$ cat src/rtl/alu_op_sequencer.sv
// alu_op_sequencer: T-state control sequencer for the single-bus datapath; MULDIV_EN adds MUL/DIV with LO/HI writeback.
// Start taken only while ready; ALU ops done 4 cycles after start, MUL 5, DIV 5+DIV_WAIT; every output is a flop.
module alu_op_sequencer #(
  parameter int NREG     = 16,
  parameter int OPW      = 4,
  parameter int DIV_WAIT = 2
) (
  input  logic            clock,
  input  logic            clear,
  input  logic            start,
  input  logic [OPW-1:0]  opcode,
  input  logic [3:0]      ra,
  input  logic [3:0]      rb,
  input  logic [3:0]      rc,
  output logic            ready,
  output logic            busy,
  output logic            done,
  output logic            err,
  output logic [NREG-1:0] reg_out,
  output logic [NREG-1:0] reg_in,
  output logic            Yin,
  output logic            Zhighin,
  output logic            Zlowin,
  output logic            Zhighout,
  output logic            Zlowout,
  output logic            HIin,
  output logic            LOin,
  output logic [OPW-1:0]  alu_op
);

  if (DIV_WAIT < 0 || DIV_WAIT > 7) begin : g_div_wait_range
    $error("DIV_WAIT must be in 0..7");
  end

  typedef enum logic [2:0] {
    S_IDLE, S_T0, S_T1, S_T2, S_T3, S_DONE, S_ERR
  } state_t;

  localparam logic [OPW-1:0] OP_ADD = OPW'(0);
  localparam logic [OPW-1:0] OP_SUB = OPW'(1);
  localparam logic [OPW-1:0] OP_AND = OPW'(2);
  localparam logic [OPW-1:0] OP_OR  = OPW'(3);
  localparam logic [OPW-1:0] OP_MUL = OPW'(5);
  localparam logic [OPW-1:0] OP_DIV = OPW'(6);

  function automatic logic is_legal(input logic [OPW-1:0] op);
    case (op)
      OP_ADD, OP_SUB, OP_AND, OP_OR: return 1'b1;
`ifdef MULDIV_EN
      OP_MUL, OP_DIV: return 1'b1;
`endif
      default: return 1'b0;
    endcase
  endfunction

  state_t         state_q, state_d;
  logic [OPW-1:0] opc_q, opc_d;
  logic [3:0]     ra_q, ra_d, rb_q, rb_d, rc_q, rc_d;
  logic           is_md_q, is_md_d;
  logic           z_go_d;

  logic            ready_q, ready_d, busy_q, busy_d, done_q, done_d, err_q, err_d;
  logic [NREG-1:0] reg_out_q, reg_out_d, reg_in_q, reg_in_d;
  logic            yin_q, yin_d, zin_q, zin_d, zlo_out_q, zlo_out_d;
  logic [OPW-1:0]  alu_op_q, alu_op_d;

`ifdef MULDIV_EN
  localparam logic [2:0] DIV_LAST = 3'(DIV_WAIT);
  logic [2:0] cnt_q, cnt_d;
  logic       lo_in_q, lo_in_d, hi_in_q, hi_in_d;

  assign is_md_q = (opc_q == OP_MUL) || (opc_q == OP_DIV);
  assign is_md_d = (opc_d == OP_MUL) || (opc_d == OP_DIV);
  // Z loads only on the last DIV stall cycle, after the divider has settled.
  assign z_go_d  = !((opc_d == OP_DIV) && (cnt_d != DIV_LAST));
`else
  assign is_md_q = 1'b0;
  assign is_md_d = 1'b0;
  assign z_go_d  = 1'b1;
`endif

  always_comb begin
    state_d = state_q;
    opc_d   = opc_q;
    ra_d    = ra_q;
    rb_d    = rb_q;
    rc_d    = rc_q;
`ifdef MULDIV_EN
    cnt_d   = cnt_q;
`endif
    case (state_q)
      S_IDLE: begin
        if (start) begin
          opc_d   = opcode;
          ra_d    = ra;
          rb_d    = rb;
          rc_d    = rc;
          state_d = is_legal(opcode) ? S_T0 : S_ERR;
        end
      end
      S_T0: begin
        state_d = S_T1;
`ifdef MULDIV_EN
        cnt_d   = 3'd0;
`endif
      end
      S_T1: begin
`ifdef MULDIV_EN
        if ((opc_q == OP_DIV) && (cnt_q != DIV_LAST)) cnt_d = cnt_q + 3'd1;
        else                                          state_d = S_T2;
`else
        state_d = S_T2;
`endif
      end
      S_T2:    state_d = is_md_q ? S_T3 : S_DONE;
      S_T3:    state_d = S_DONE;
      default: state_d = S_IDLE;
    endcase
  end

  // Outputs are decoded from the next state so the flops line up with the state they describe.
  always_comb begin
    ready_d   = (state_d == S_IDLE);
    busy_d    = (state_d == S_T0) || (state_d == S_T1) || (state_d == S_T2) ||
                (state_d == S_T3) || (state_d == S_DONE);
    done_d    = (state_d == S_DONE);
    err_d     = (state_d == S_ERR);
    reg_out_d = '0;
    reg_in_d  = '0;
    yin_d     = (state_d == S_T0);
    zin_d     = (state_d == S_T1) && z_go_d;
    zlo_out_d = (state_d == S_T2);
    alu_op_d  = busy_d ? opc_d : '0;
    if (state_d == S_T0) reg_out_d[rb_d] = 1'b1;
    if (state_d == S_T1) reg_out_d[rc_d] = 1'b1;
    if ((state_d == S_T2) && !is_md_d) reg_in_d[ra_d] = 1'b1;
`ifdef MULDIV_EN
    lo_in_d   = (state_d == S_T2) && is_md_d;
    hi_in_d   = (state_d == S_T3);
`endif
  end

  always_ff @(posedge clock) begin
    if (clear) begin
      state_q   <= S_IDLE;
      opc_q     <= '0;
      ra_q      <= '0;
      rb_q      <= '0;
      rc_q      <= '0;
      ready_q   <= 1'b1;
      busy_q    <= 1'b0;
      done_q    <= 1'b0;
      err_q     <= 1'b0;
      reg_out_q <= '0;
      reg_in_q  <= '0;
      yin_q     <= 1'b0;
      zin_q     <= 1'b0;
      zlo_out_q <= 1'b0;
      alu_op_q  <= '0;
`ifdef MULDIV_EN
      cnt_q     <= '0;
      lo_in_q   <= 1'b0;
      hi_in_q   <= 1'b0;
`endif
    end else begin
      state_q   <= state_d;
      opc_q     <= opc_d;
      ra_q      <= ra_d;
      rb_q      <= rb_d;
      rc_q      <= rc_d;
      ready_q   <= ready_d;
      busy_q    <= busy_d;
      done_q    <= done_d;
      err_q     <= err_d;
      reg_out_q <= reg_out_d;
      reg_in_q  <= reg_in_d;
      yin_q     <= yin_d;
      zin_q     <= zin_d;
      zlo_out_q <= zlo_out_d;
      alu_op_q  <= alu_op_d;
`ifdef MULDIV_EN
      cnt_q     <= cnt_d;
      lo_in_q   <= lo_in_d;
      hi_in_q   <= hi_in_d;
`endif
    end
  end

  assign ready   = ready_q;
  assign busy    = busy_q;
  assign done    = done_q;
  assign err     = err_q;
  assign reg_out = reg_out_q;
  assign reg_in  = reg_in_q;
  assign Yin     = yin_q;
  assign Zhighin = zin_q;
  assign Zlowin  = zin_q;
  assign Zlowout = zlo_out_q;
  assign alu_op  = alu_op_q;
`ifdef MULDIV_EN
  assign LOin     = lo_in_q;
  assign HIin     = hi_in_q;
  assign Zhighout = hi_in_q;
`else
  assign LOin     = 1'b0;
  assign HIin     = 1'b0;
  assign Zhighout = 1'b0;
`endif

endmodule

$ cat config.mk
export PLATFORM = ihp-sg13g2
export DESIGN_NAME = alu_op_sequencer
export DESIGN_NICKNAME = d
export VERILOG_FILES = /design/src/rtl/alu_op_sequencer.sv
export SDC_FILE = /design/constraint.sdc
export NUM_CORES = 1
export LEC_CHECK = 0
export BUFFER_PORTS_ARGS = -buffer_cell sg13g2_buf_4
export CAP_MARGIN = 20
export CORE_MARGIN = 20
export CORE_UTILIZATION = 49
export DETAILED_ROUTE_END_ITERATION = 6
export HOLD_SLACK_MARGIN = 0.12
export PLACE_DENSITY = 0.88
export SYNTH_ARGS = -nofsm -noshare
export SYNTH_HDL_FRONTEND = slang
export SYNTH_SLANG_ARGS = --single-unit
$ cat constraint.sdc
create_clock -name clock -period 1.1 [get_ports clock]
set_input_delay 0.055 -clock clock [delete_from_list [all_inputs] [get_ports clock]]
set_output_delay 0.055 -clock clock [all_outputs]
set_load 0.01 [all_outputs]
==> results of run 1 <==
==> power by group <==
| part | internal (mW) | switching (mW) |
|---|---|---|
| Clock | 1.10 | 0.619 |
| Combinational | 0.563 | 0.529 |
| Sequential | 3.14 | 0.0564 |
==> state kept, by name, indices dropped and copies added (netlist names) <==
register	count
Yin	1
Zhighin	1
Zlowout	1
alu_op	4
busy	1
done	1
err	1
opc_q	4
ra_q	4
rb_q	2
rc_q	4
ready	1
reg_in	16
reg_out	16
state_q	3
==> cells by family after synthesis <==
group,synth area share
other,0.00290
and+or+nand+nor,0.246
buffers and inverters,0.0417
DFF,0.587
AOI/OAI and AO/OA,0.0859
muxes,0.0362
==> cells in the mapped netlist (7+ instances only) <==
| cell type | count |
|---|---|
| inv_1 | 9 |
| a21oi_1 | 23 |
| nand3_1 | 12 |
| nor2b_1 | 19 |
| nor3_1 | 7 |
| o21ai_1 | 22 |
| buf_1 | 9 |
| mux2_1 | 10 |
| nor2_1 | 25 |
| dfrbpq_1 | 60 |
| nand2_1 | 33 |
| and2_1 | 11 |
==> area by class of cell <==
cell class                 count  share of cell area
sequential                    60               0.387
multi-input combinational    194               0.264
timing repair buffer         128               0.228
tie                           63              0.0601
clock buffer                  17              0.0515
inverter                       9             0.00668
clock inverter                 4             0.00286
==> per-stage QoR <==
step	setup WS, ns	instances
2_1_floorplan	0.0460	342
3_3_place_gp	-0.0135	417
3_5_place_dp	-0.0730	417
4_1_cts	-0.00552	461
5_1_grt	-0.166	475
6_report	-0.0976	475
==> tightest hold or removal path, stage by stage <==
cell	delay [ns]
dlygate4sd3_1	0.35
buf_4	0.12
a21oi_1	0.05
==> repair_timing <==
action,in CTS,in global routing
pin swaps,11,29
endpoints found under the hold margin,59,0
setup buffers,6,15
gates resized for setup,10,55
endpoints found under the setup margin,33,44
hold buffers,18,0
==> worst max-delay path by stage <==
stage / startpoint / to / depth (start not counted)
CTS: state_q[1]$_SDFF_PP0_ / reg_out[11]$_SDFF_PP0_ / 6
global placement: state_q[0]$_SDFF_PP0_ / reg_out[5]$_SDFF_PP0_ / 5
finish: state_q[1]$_SDFF_PP0_ / reg_out[13]$_SDFF_PP0_ / 6
detailed placement: state_q[0]$_SDFF_PP0_ / reg_out[13]$_SDFF_PP0_ / 5
floorplan: state_q[1]$_SDFF_PP0_ / reg_in[10]$_SDFF_PP0_ / 7
global route: state_q[1]$_SDFF_PP0_ / reg_out[13]$_SDFF_PP0_ / 6
==> cells in the final DEF (no fill, tap or decap), types with 2 or more instances in the layout <==
master and instances:
buf_4 67, tiehi 60, dfrbpq_1 57, nand2_1 28, o21ai_1 22, buf_8 22
buf_1 22, nor2b_1 19, dlygate4sd3_1 18, a21oi_1 15, buf_2 15, nor2_2 13
nor2_1 13, inv_1 12, nand3_1 12, and2_1 8, a21oi_2 8, mux2_1 6
nor3_2 6, nand2_2 6, nand2b_1 6, and3_1 5, mux2_2 4, nor4_2 4
nor3_1 4, and2_2 3, nand4_1 3, tielo 3, dfrbpq_2 3, a22oi_1 2
or2_1 2
==> routing by layer <==
metal   track usage  vias to the layer above  part of all wire
Metal1            -                     1316                 -
Metal2        0.194                     1094              0.55
Metal3       0.0991                      115              0.38
Metal4      0.00167                        2             0.066
Metal5            0                        -            0.0017
==> results.txt, run 1 <==
Hold_sp = clear
Die width = 141 um
Via Count = 2527
Period utilisation layout = 1.09
Antenna violations before repair = 0
Die Y = 141 um
Metal4 Wirelength = 716 um
Final hold vios = 0
Worst setup margin = -0.0976 ns
#FFs+latches synth = 60
Min Tclk post-route = 1.20 ns
Max-fanout violation count = 1
First-pass GRT wire length = 15400 um
Global route overflow = 0
Failing checks = fanout limit, setup timing
Core Area = 9910 um2
Net count reported at finish = 492
Pleak = 212 nW
Reg-to-reg endpoint = reg_out[13]$_SDFF_PP0_
Cell taking the most area after synthesis = dfrbpq_1
Hold endpoint = rc_q[1]$_SDFF_PP0_
Maximum root-to-sink buffer count = 2
Reg2reg path depth = 6
Final ANT Viol Nets = 0
CP Capture Type = register
Initial DRC Count = 295
Top cell type's share of synthesized area = 0.587
TritonCTS clock tree = built
Maximum vdd drop = 7.05 mV
Reg2Reg Setup Slack = -0.1 ns
CP top delay family = simple AND/OR/NAND/NOR gates
Worst path bufs/invs = 2
Port Buffers = 62
Area of the multi-input gates = 2000 um2
CP Cell Sequence = or3_1 -> buf_2 -> nor4_2 -> nand3_1 -> buf_4 -> o21ai_1
Drt via density = 5.32
Cell area after layout = 7610 um2
WL per Instance = 22.9 um
Worst hold slack = 0.282 ns
Top cells by area, synth = dfrbpq_1 59%, nand2_1 4.8%, a21oi_1 4.2%, o21ai_1 4.0%, mux2_1 3.6%
Num CTS Buffers = 17
Ys Warns = 1
Max Slew Vio Count = 0
I/O pins = 66
Aggregate global-route resource usage = 0.0706
Setup TNS = -0.805 ns
Die ar. = 19900 um2
Worst-path maximum fanout = 4
Metal3 Wirelength = 4160 um
Unrepaired setup endpoints after global routing = true
Crit path launch type = register
Share of layout cells above drive strength 1 = 0.326
Area Overhead vs Synth = 51.9%
Critical path type = reg -> reg
Hold Path Depth = 3
Leading register cell type out of synthesis = dfrbpq_1
Clk Latency, worst-skew pair = 0.33 ns
Worst min path class = in -> reg
GP Congestion = 0.515
Status = finished, violations left
Row Count = 26
Max-cap violations = 0
Reg area = 2940 um2
HPWL after DPL = 7590 um
# setup viols final = 23
Post-synth cell types = 30
WL final = 10900 um
Initial Utilization = 0.505
Root Buffer = buf_4
Clock Skew = 0.00304 ns
Worst path arrival time = 1.39 ns
Worst Tran Pin Value = 0.232 ns
WP data required = 1.29 ns
Placement Cell Area = 6440 um2
Reg2Reg Launch Point = state_q[1]$_SDFF_PP0_
Fin util = 0.768
# fillers = 390
Drt pass-1 iters = 5
Relative slew slack = 0.907
Worst path max stage delay = 0.19 ns
TAP cells = 0
Antenna diode count = 0
Number of global-route vias before repair = 2425
Clock-pin slew on the worst setup and hold paths = 0.03 ns
Syn_area_per_cell = 17.8 um2
Clk sink count = 60
Max Freq = 0.835 GHz
DRC = 0
H-tree Lvls = 4
Sequential share of the synthesized area = 0.587
Post-Syn Area = 5010 um2
Tot Pwr = 6.02 mW
Metal2 Wirelength = 5980 um
Pin count of the biggest net entering global routing = 17
Crit-path slowest cell = dfrbpq_2
Power Density = 791 nW/um2
Syn Inst Count = 281
No activity file was read; power rests on OpenSTA's default activity.
==> inputs of run 2 (changes only) <==
Settings changed: CORE_MARGIN 20 to 35, PLACE_DENSITY 0.88 to 0.84.
==> results.txt, run 2 (synthesis gave the netlist of run 1 again) <==
Drt pass-1 iters = 4 (-1)
Critical path type = reg -> reg
Root Buffer = buf_4
Global route overflow = 0 (unchanged)
Clk sink count = 60 (unchanged)
HPWL after DPL = 8610 um (+13%)
Power Density = 783 nW/um2 (-1.0%)
Net count reported at finish = 497 (+1.0%)
First-pass GRT wire length = 17700 um (+15%)
Die width = 171 um (+21%)
Pleak = 193 nW (-9.0%)
Clock-pin slew on the worst setup and hold paths = 0.04 ns (about the same)
Port Buffers = 62 (unchanged)
Area Overhead vs Synth = 52.3%
WL final = 12200 um (+12%)
Maximum root-to-sink buffer count = 2 (unchanged)
Crit path launch type = register
Status = finished, violations left
Num CTS Buffers = 17 (unchanged)
Worst Tran Pin Value = 0.221 ns (-0.0111 ns)
Final ANT Viol Nets = 0 (unchanged)
Share of layout cells above drive strength 1 = 0.288 (-0.0388)
Relative slew slack = 0.912 (+0.00444)
Period utilisation layout = 1.08 (-0.0133)
Clock Skew = 0.00589 ns (+0.00285 ns)
Internal = 4.78 mW (-0.73%)
Sw frac = 0.200 (-0.000463)
Comb pwr share = 0.175 (-0.006)
# fillers = 336 (-14%)
WL per Instance = 25.4 um (+11%)
DRC = 0 (unchanged)
H-tree Lvls = 4 (unchanged)
Number of global-route vias before repair = 2484 (+2.4%)
I/O pins = 66 (unchanged)
Maximum vdd drop = 6.36 mV (-9.9%)
Die Y = 171 um (+21%)
Max-cap violations = 0 (unchanged)
Failing checks = fanout limit, setup timing
TritonCTS clock tree = built
Initial Utilization = 0.526 (+0.0202)
Unrepaired setup endpoints after global routing = true
Worst setup margin = -0.0830 ns (+0.0146 ns)
Max Freq = 0.845 GHz (+1.2%)
Row Count = 25 (-3.8%)
GP Congestion = 0.529 (+2.8%)
Antenna violations before repair = 0 (unchanged)
WP data required = 1.31 ns (+0.02 ns)
Clk Latency, worst-skew pair = 0.33 ns (about the same)
Max Slew Vio Count = 0 (unchanged)
Core Area = 9530 um2 (-3.8%)
Die ar. = 29300 um2 (+47%)
TAP cells = 0 (unchanged)
Clk pwr share = 0.289 (+0.003)
Final hold vios = 0 (unchanged)
Commonest cells after routing, fill and taps aside = 67 x buf_4, 60 x tiehi, 58 x dfrbpq_1, 33 x nand2_1, 26 x dlygate4sd3_1
Pre-CTS WS = -0.0449 ns (+0.0281 ns)
Antenna diode count = 0 (unchanged)
Worst min path class = in -> reg
Drt via density = 5.41 (+1.7%)
Pin count of the biggest net entering global routing = 17 (unchanged)
Via Count = 2597 (+2.8%)
Aggregate global-route resource usage = 0.0559 (-0.0147)
Worst path arrival time = 1.39 ns (about the same)
Fin util = 0.801 (+0.0328)
Psw = 1.19 mW (-1.0%)
Max-fanout violation count = 1 (unchanged)
# setup viols final = 33 (+43%)
Worst-path maximum fanout = 6 (+2)
CP Capture Type = register
Min Tclk post-route = 1.18 ns (-0.0146 ns)
Seq pwr share = 0.536 (+0.004)
Initial DRC Count = 197 (-33%)
Most common library cell in the layout ignoring fill and taps = buf_4
[run 2: cell types whose count changed in the layout (fill, tap and decap cells not counted), sizes merged]
cell / delta
buf: -3
dlygate4sd3: +8
[run 2: final cells by class]
class	count	area [um2]	share of cell area
sequential	60	2940	0.386
multi-input combinational	194	1950	0.256
timing repair buffer	133	1810	0.237
tie	63	457	0.0600
clock buffer	17	392	0.0514
inverter	9	49.0	0.00642
clock inverter	4	21.8	0.00286
[run 2: power by group through the flow]
stage | Sequential, mW | Clock [mW] | Combinational, mW
finish | 3.20 | 1.73 | 1.04
global route | 3.21 | 1.86 | 1.12
CTS | 3.19 | 1.75 | 0.901
detailed placement | 3.22 | 0 | 0.803
global placement | 3.22 | 0 | 0.785
floorplan | 3.23 | 0 | 0.498
[run 2: timing repair]
action	CTS	global route
setup buffers	8	2
resized for setup	12	38
hold buffers	22	4
endpoints found under the hold margin	58	8
pin swaps	8	24
endpoints found under the setup margin	35	48
[run 2: final timing paths]
check / cells after the start / to / slack, ns / from
worst min register to register: 2 / rc_q[2]$_SDFF_PP0_ / 0.34 / rc_q[2]$_SDFF_PP0_
worst max-delay path: 8 / reg_out[14]$_SDFF_PP0_ / -0.08 / state_q[1]$_SDFF_PP0_
worst max register to register: 8 / reg_out[14]$_SDFF_PP0_ / -0.08 / state_q[1]$_SDFF_PP0_
worst min-delay path: 6 / reg_out[4]$_SDFF_PP0_ / 0.23 / start
[run 2: metrics by stage]
| step | power [mW] | instances | hold WS, ns | TNS, ns | instance area, um2 |
|---|---|---|---|---|---|
| 4_1_cts | 5.84 | 474 | -0.121 | -0.224 | 7360 |
| 2_1_floorplan | 3.73 | 342 | 0.126 | 0 | 5450 |
| 5_1_grt | 6.18 | 480 | 0.238 | -3.52 | 7630 |
| 3_3_place_gp | 4.00 | 423 | 0.223 | -0.0109 | 6480 |
| 6_report | 5.97 | 480 | 0.234 | -1.28 | 7630 |
| 3_5_place_dp | 4.03 | 423 | 0.225 | -0.505 | 6480 |
[run 2: worst max-delay path: stages (launching register included)]
cell and delay (ns):
dfrbpq_2 0.19, buf_1 0.07, nor3_2 0.13, nand2_2 0.12, buf_8 0.11, nor4_2 0.15
buf_2 0.13, nand2b_1 0.07, a21oi_2 0.06
[run 2: metal layers]
metal	vias up	wire, um	track usage
Metal3	94	4850	0.0781
Metal1	1325	-	-
Metal5	-	22	0
Metal4	2	788	0.00167
Metal2	1176	6560	0.152
==> inputs of run 3 (changes only) <==
Settings changed: CELL_PAD_IN_SITES_DETAIL_PLACEMENT from default to 0, CELL_PAD_IN_SITES_GLOBAL_PLACEMENT from default to 1, CORE_UTILIZATION 49 to 39, PLACE_DENSITY 0.84 to 0.83, SETUP_SLACK_MARGIN from default to 0.02, TNS_END_PERCENT from default to 1.
==> results.txt, run 3 (synthesis gave the netlist of run 1 again) <==
WL final = 11200 um (-8.6%)
Unrepaired setup endpoints after global routing = true
Max-cap violations = 0 (unchanged)
Clk Latency, worst-skew pair = 0.33 ns (about the same)
Root Buffer = buf_4
Pleak = 370 nW (+92%)
Core Area = 12400 um2 (+30%)
Net count reported at finish = 478 (-3.8%)
Maximum vdd drop = 8.59 mV (+35%)
WP data required = 1.29 ns (-0.02 ns)
Drt via density = 5.15 (-4.8%)
First-pass GRT wire length = 16700 um (-5.7%)
Max-fanout violation count = 1 (unchanged)
Reg2reg path depth = 6 (-2)
Share of layout cells above drive strength 1 = 0.243 (-0.0445)
Row Count = 29 (+16%)
CP Capture Type = register
Num CTS Buffers = 17 (unchanged)
Drt pass-1 iters = 4 (unchanged)
Cell area after layout = 7290 um2 (-4.4%)
Commonest cells after routing, fill and taps aside = 67 x buf_4, 60 x tiehi, 58 x dfrbpq_1, 33 x nand2_1, 24 x nor2_1
Number of global-route vias before repair = 2416 (-2.7%)
Port Buffers = 62 (unchanged)
Hold Path Depth = 4 (-2)
Post-Place Cells = 415 (-1.9%)
Metal3 Wirelength = 4610 um (-4.9%)
Non-filler cells, final = 461 (-4.0%)
Most common library cell in the layout ignoring fill and taps = buf_4
Pin count of the biggest net entering global routing = 17 (unchanged)
Clock Skew = 0.00276 ns (-0.00313 ns)
Status = finished, violations left
Initial Utilization = 0.405 (-0.121)
Global route overflow = 0 (unchanged)
Maximum root-to-sink buffer count = 2 (unchanged)
Failing checks = fanout limit, setup timing
Pre-CTS WS = -0.0801 ns (-0.0352 ns)
HPWL after DPL = 8830 um (+2.6%)
Placement Cell Area = 6440 um2 (-0.56%)
Critical path type = reg -> reg
Final ANT Viol Nets = 0 (unchanged)
Crit path launch type = register
Worst Tran Pin Value = 0.284 ns (+0.0626 ns)
Worst path bufs/invs = 2 (-1)
Setup TNS = -0.443 ns (+0.841 ns)
Die Y = 183 um (+7.1%)
Die width = 183 um (+7.1%)
TritonCTS clock tree = built
Final hold vios = 0 (unchanged)
Metal2 Wirelength = 6310 um (-3.8%)
Via Count = 2375 (-8.5%)
GP Congestion = 0.497 (-6.0%)
Max Slew Vio Count = 0 (unchanged)
Max Freq = 0.863 GHz (+2.1%)
# fillers = 656 (+95%)
Worst hold slack = 0.298 ns (+0.0644 ns)
Antenna violations before repair = 0 (unchanged)
WL per Instance = 24.2 um (-4.9%)
Period utilisation layout = 1.05 (-0.0218)
Antenna diode count = 0 (unchanged)
Metal4 Wirelength = 241 um (-69%)
# setup viols final = 17 (-48%)
Die ar. = 33600 um2 (+15%)
Aggregate global-route resource usage = 0.0449 (-0.0110)
Worst path arrival time = 1.35 ns (-0.04 ns)
Worst setup margin = -0.0591 ns (+0.0240 ns)
CP Cell Sequence = or3_1 -> buf_2 -> nor4_2 -> nand3_1 -> buf_4 -> o21ai_1
DRC = 0 (unchanged)
Worst min path class = in -> reg
Reg area = 2940 um2 (unchanged)
Area Overhead vs Synth = 45.7%
Min Tclk post-route = 1.16 ns (-0.0240 ns)
Crit path depth = 6 (-2)
Worst path max stage delay = 0.21 ns (+0.02 ns)
Worst-path maximum fanout = 4 (-2)
Relative slew slack = 0.887 (-0.0250)
Initial DRC Count = 71 (-64%)
Crit-path slowest cell = nor4_2
I/O pins = 66 (unchanged)
Power Density = 802 nW/um2 (+2.4%)
Clk sink count = 60 (unchanged)
TAP cells = 0 (unchanged)
Clock-pin slew on the worst setup and hold paths = 0.03 ns (about the same)
Area of the multi-input gates = 1880 um2 (-3.6%)
H-tree Lvls = 4 (unchanged)
CP top delay family = simple AND/OR/NAND/NOR gates
-- run 3: changes by cell type in the layout (fill, tap and decap cells not counted), moves of 3 or more --
cell | before | now
buf_1 | 22 | 19
dlygate4sd3_1 | 26 | 18
a21oi_2 | 7 | 3
mux2_2 | 3 | 0
nor2_1 | 13 | 24
mux2_1 | 7 | 10
nor2_2 | 13 | 2
buf_2 | 14 | 7
a21oi_1 | 16 | 20
-- run 3: what timing repair did --
item | CTS | global route
hold buffers | 18 | 0
endpoints found under the hold margin | 58 | 0
endpoints found under the setup margin | 26 | 37
resized for setup | 4 | 11
setup buffers | 2 | 5
pin swaps | 6 | 21
-- run 3: worst paths after layout --
path | from | to | slack [ns]
max | state_q[0]$_SDFF_PP0_ | reg_out[8]$_SDFF_PP0_ | -0.06
min | rc[0] | rc_q[0]$_SDFF_PP0_ | 0.30
max reg2reg | state_q[0]$_SDFF_PP0_ | reg_out[8]$_SDFF_PP0_ | -0.06
min reg2reg | ra_q[1]$_SDFF_PP0_ | ra_q[1]$_SDFF_PP0_ | 0.33
-- run 3: per-stage QoR --
stage | power [mW] | util
after floorplan | 3.73 | -
after global placement | 4.04 | 0.521
after detailed placement | 4.05 | 0.521
after CTS | 5.84 | 0.582
after global routing | 6.07 | 0.590
final | 5.85 | 0.590
-- run 3: layout make-up --
type | count | area share
flip-flops and latches | 60 | 0.403
multi-input cells | 194 | 0.258
repair buffers | 114 | 0.212
tie cells | 63 | 0.0627
clock buffers | 17 | 0.0537
inverters | 9 | 0.00672
clock inverters | 4 | 0.00299
-- run 3: layer usage --
metal	track usage	part of all wire
Metal3	0.0692	0.41
Metal5	0	0
Metal2	0.115	0.57
Metal4	0	0.022
-- run 3: worst register-to-register path: stages (launching register included) --
cell and delay, ns:
dfrbpq_2 0.19, or3_1 0.18, buf_2 0.10, nor4_2 0.21, nand3_1 0.14, buf_4 0.11
o21ai_1 0.10
-- run 3: power breakdown --
part	switching (mW)	total [mW]	internal [mW]
clock	0.613	1.72	1.10
sequential	0.0545	3.20	3.14
combinational	0.467	0.932	0.466
total	1.13	5.85	4.71
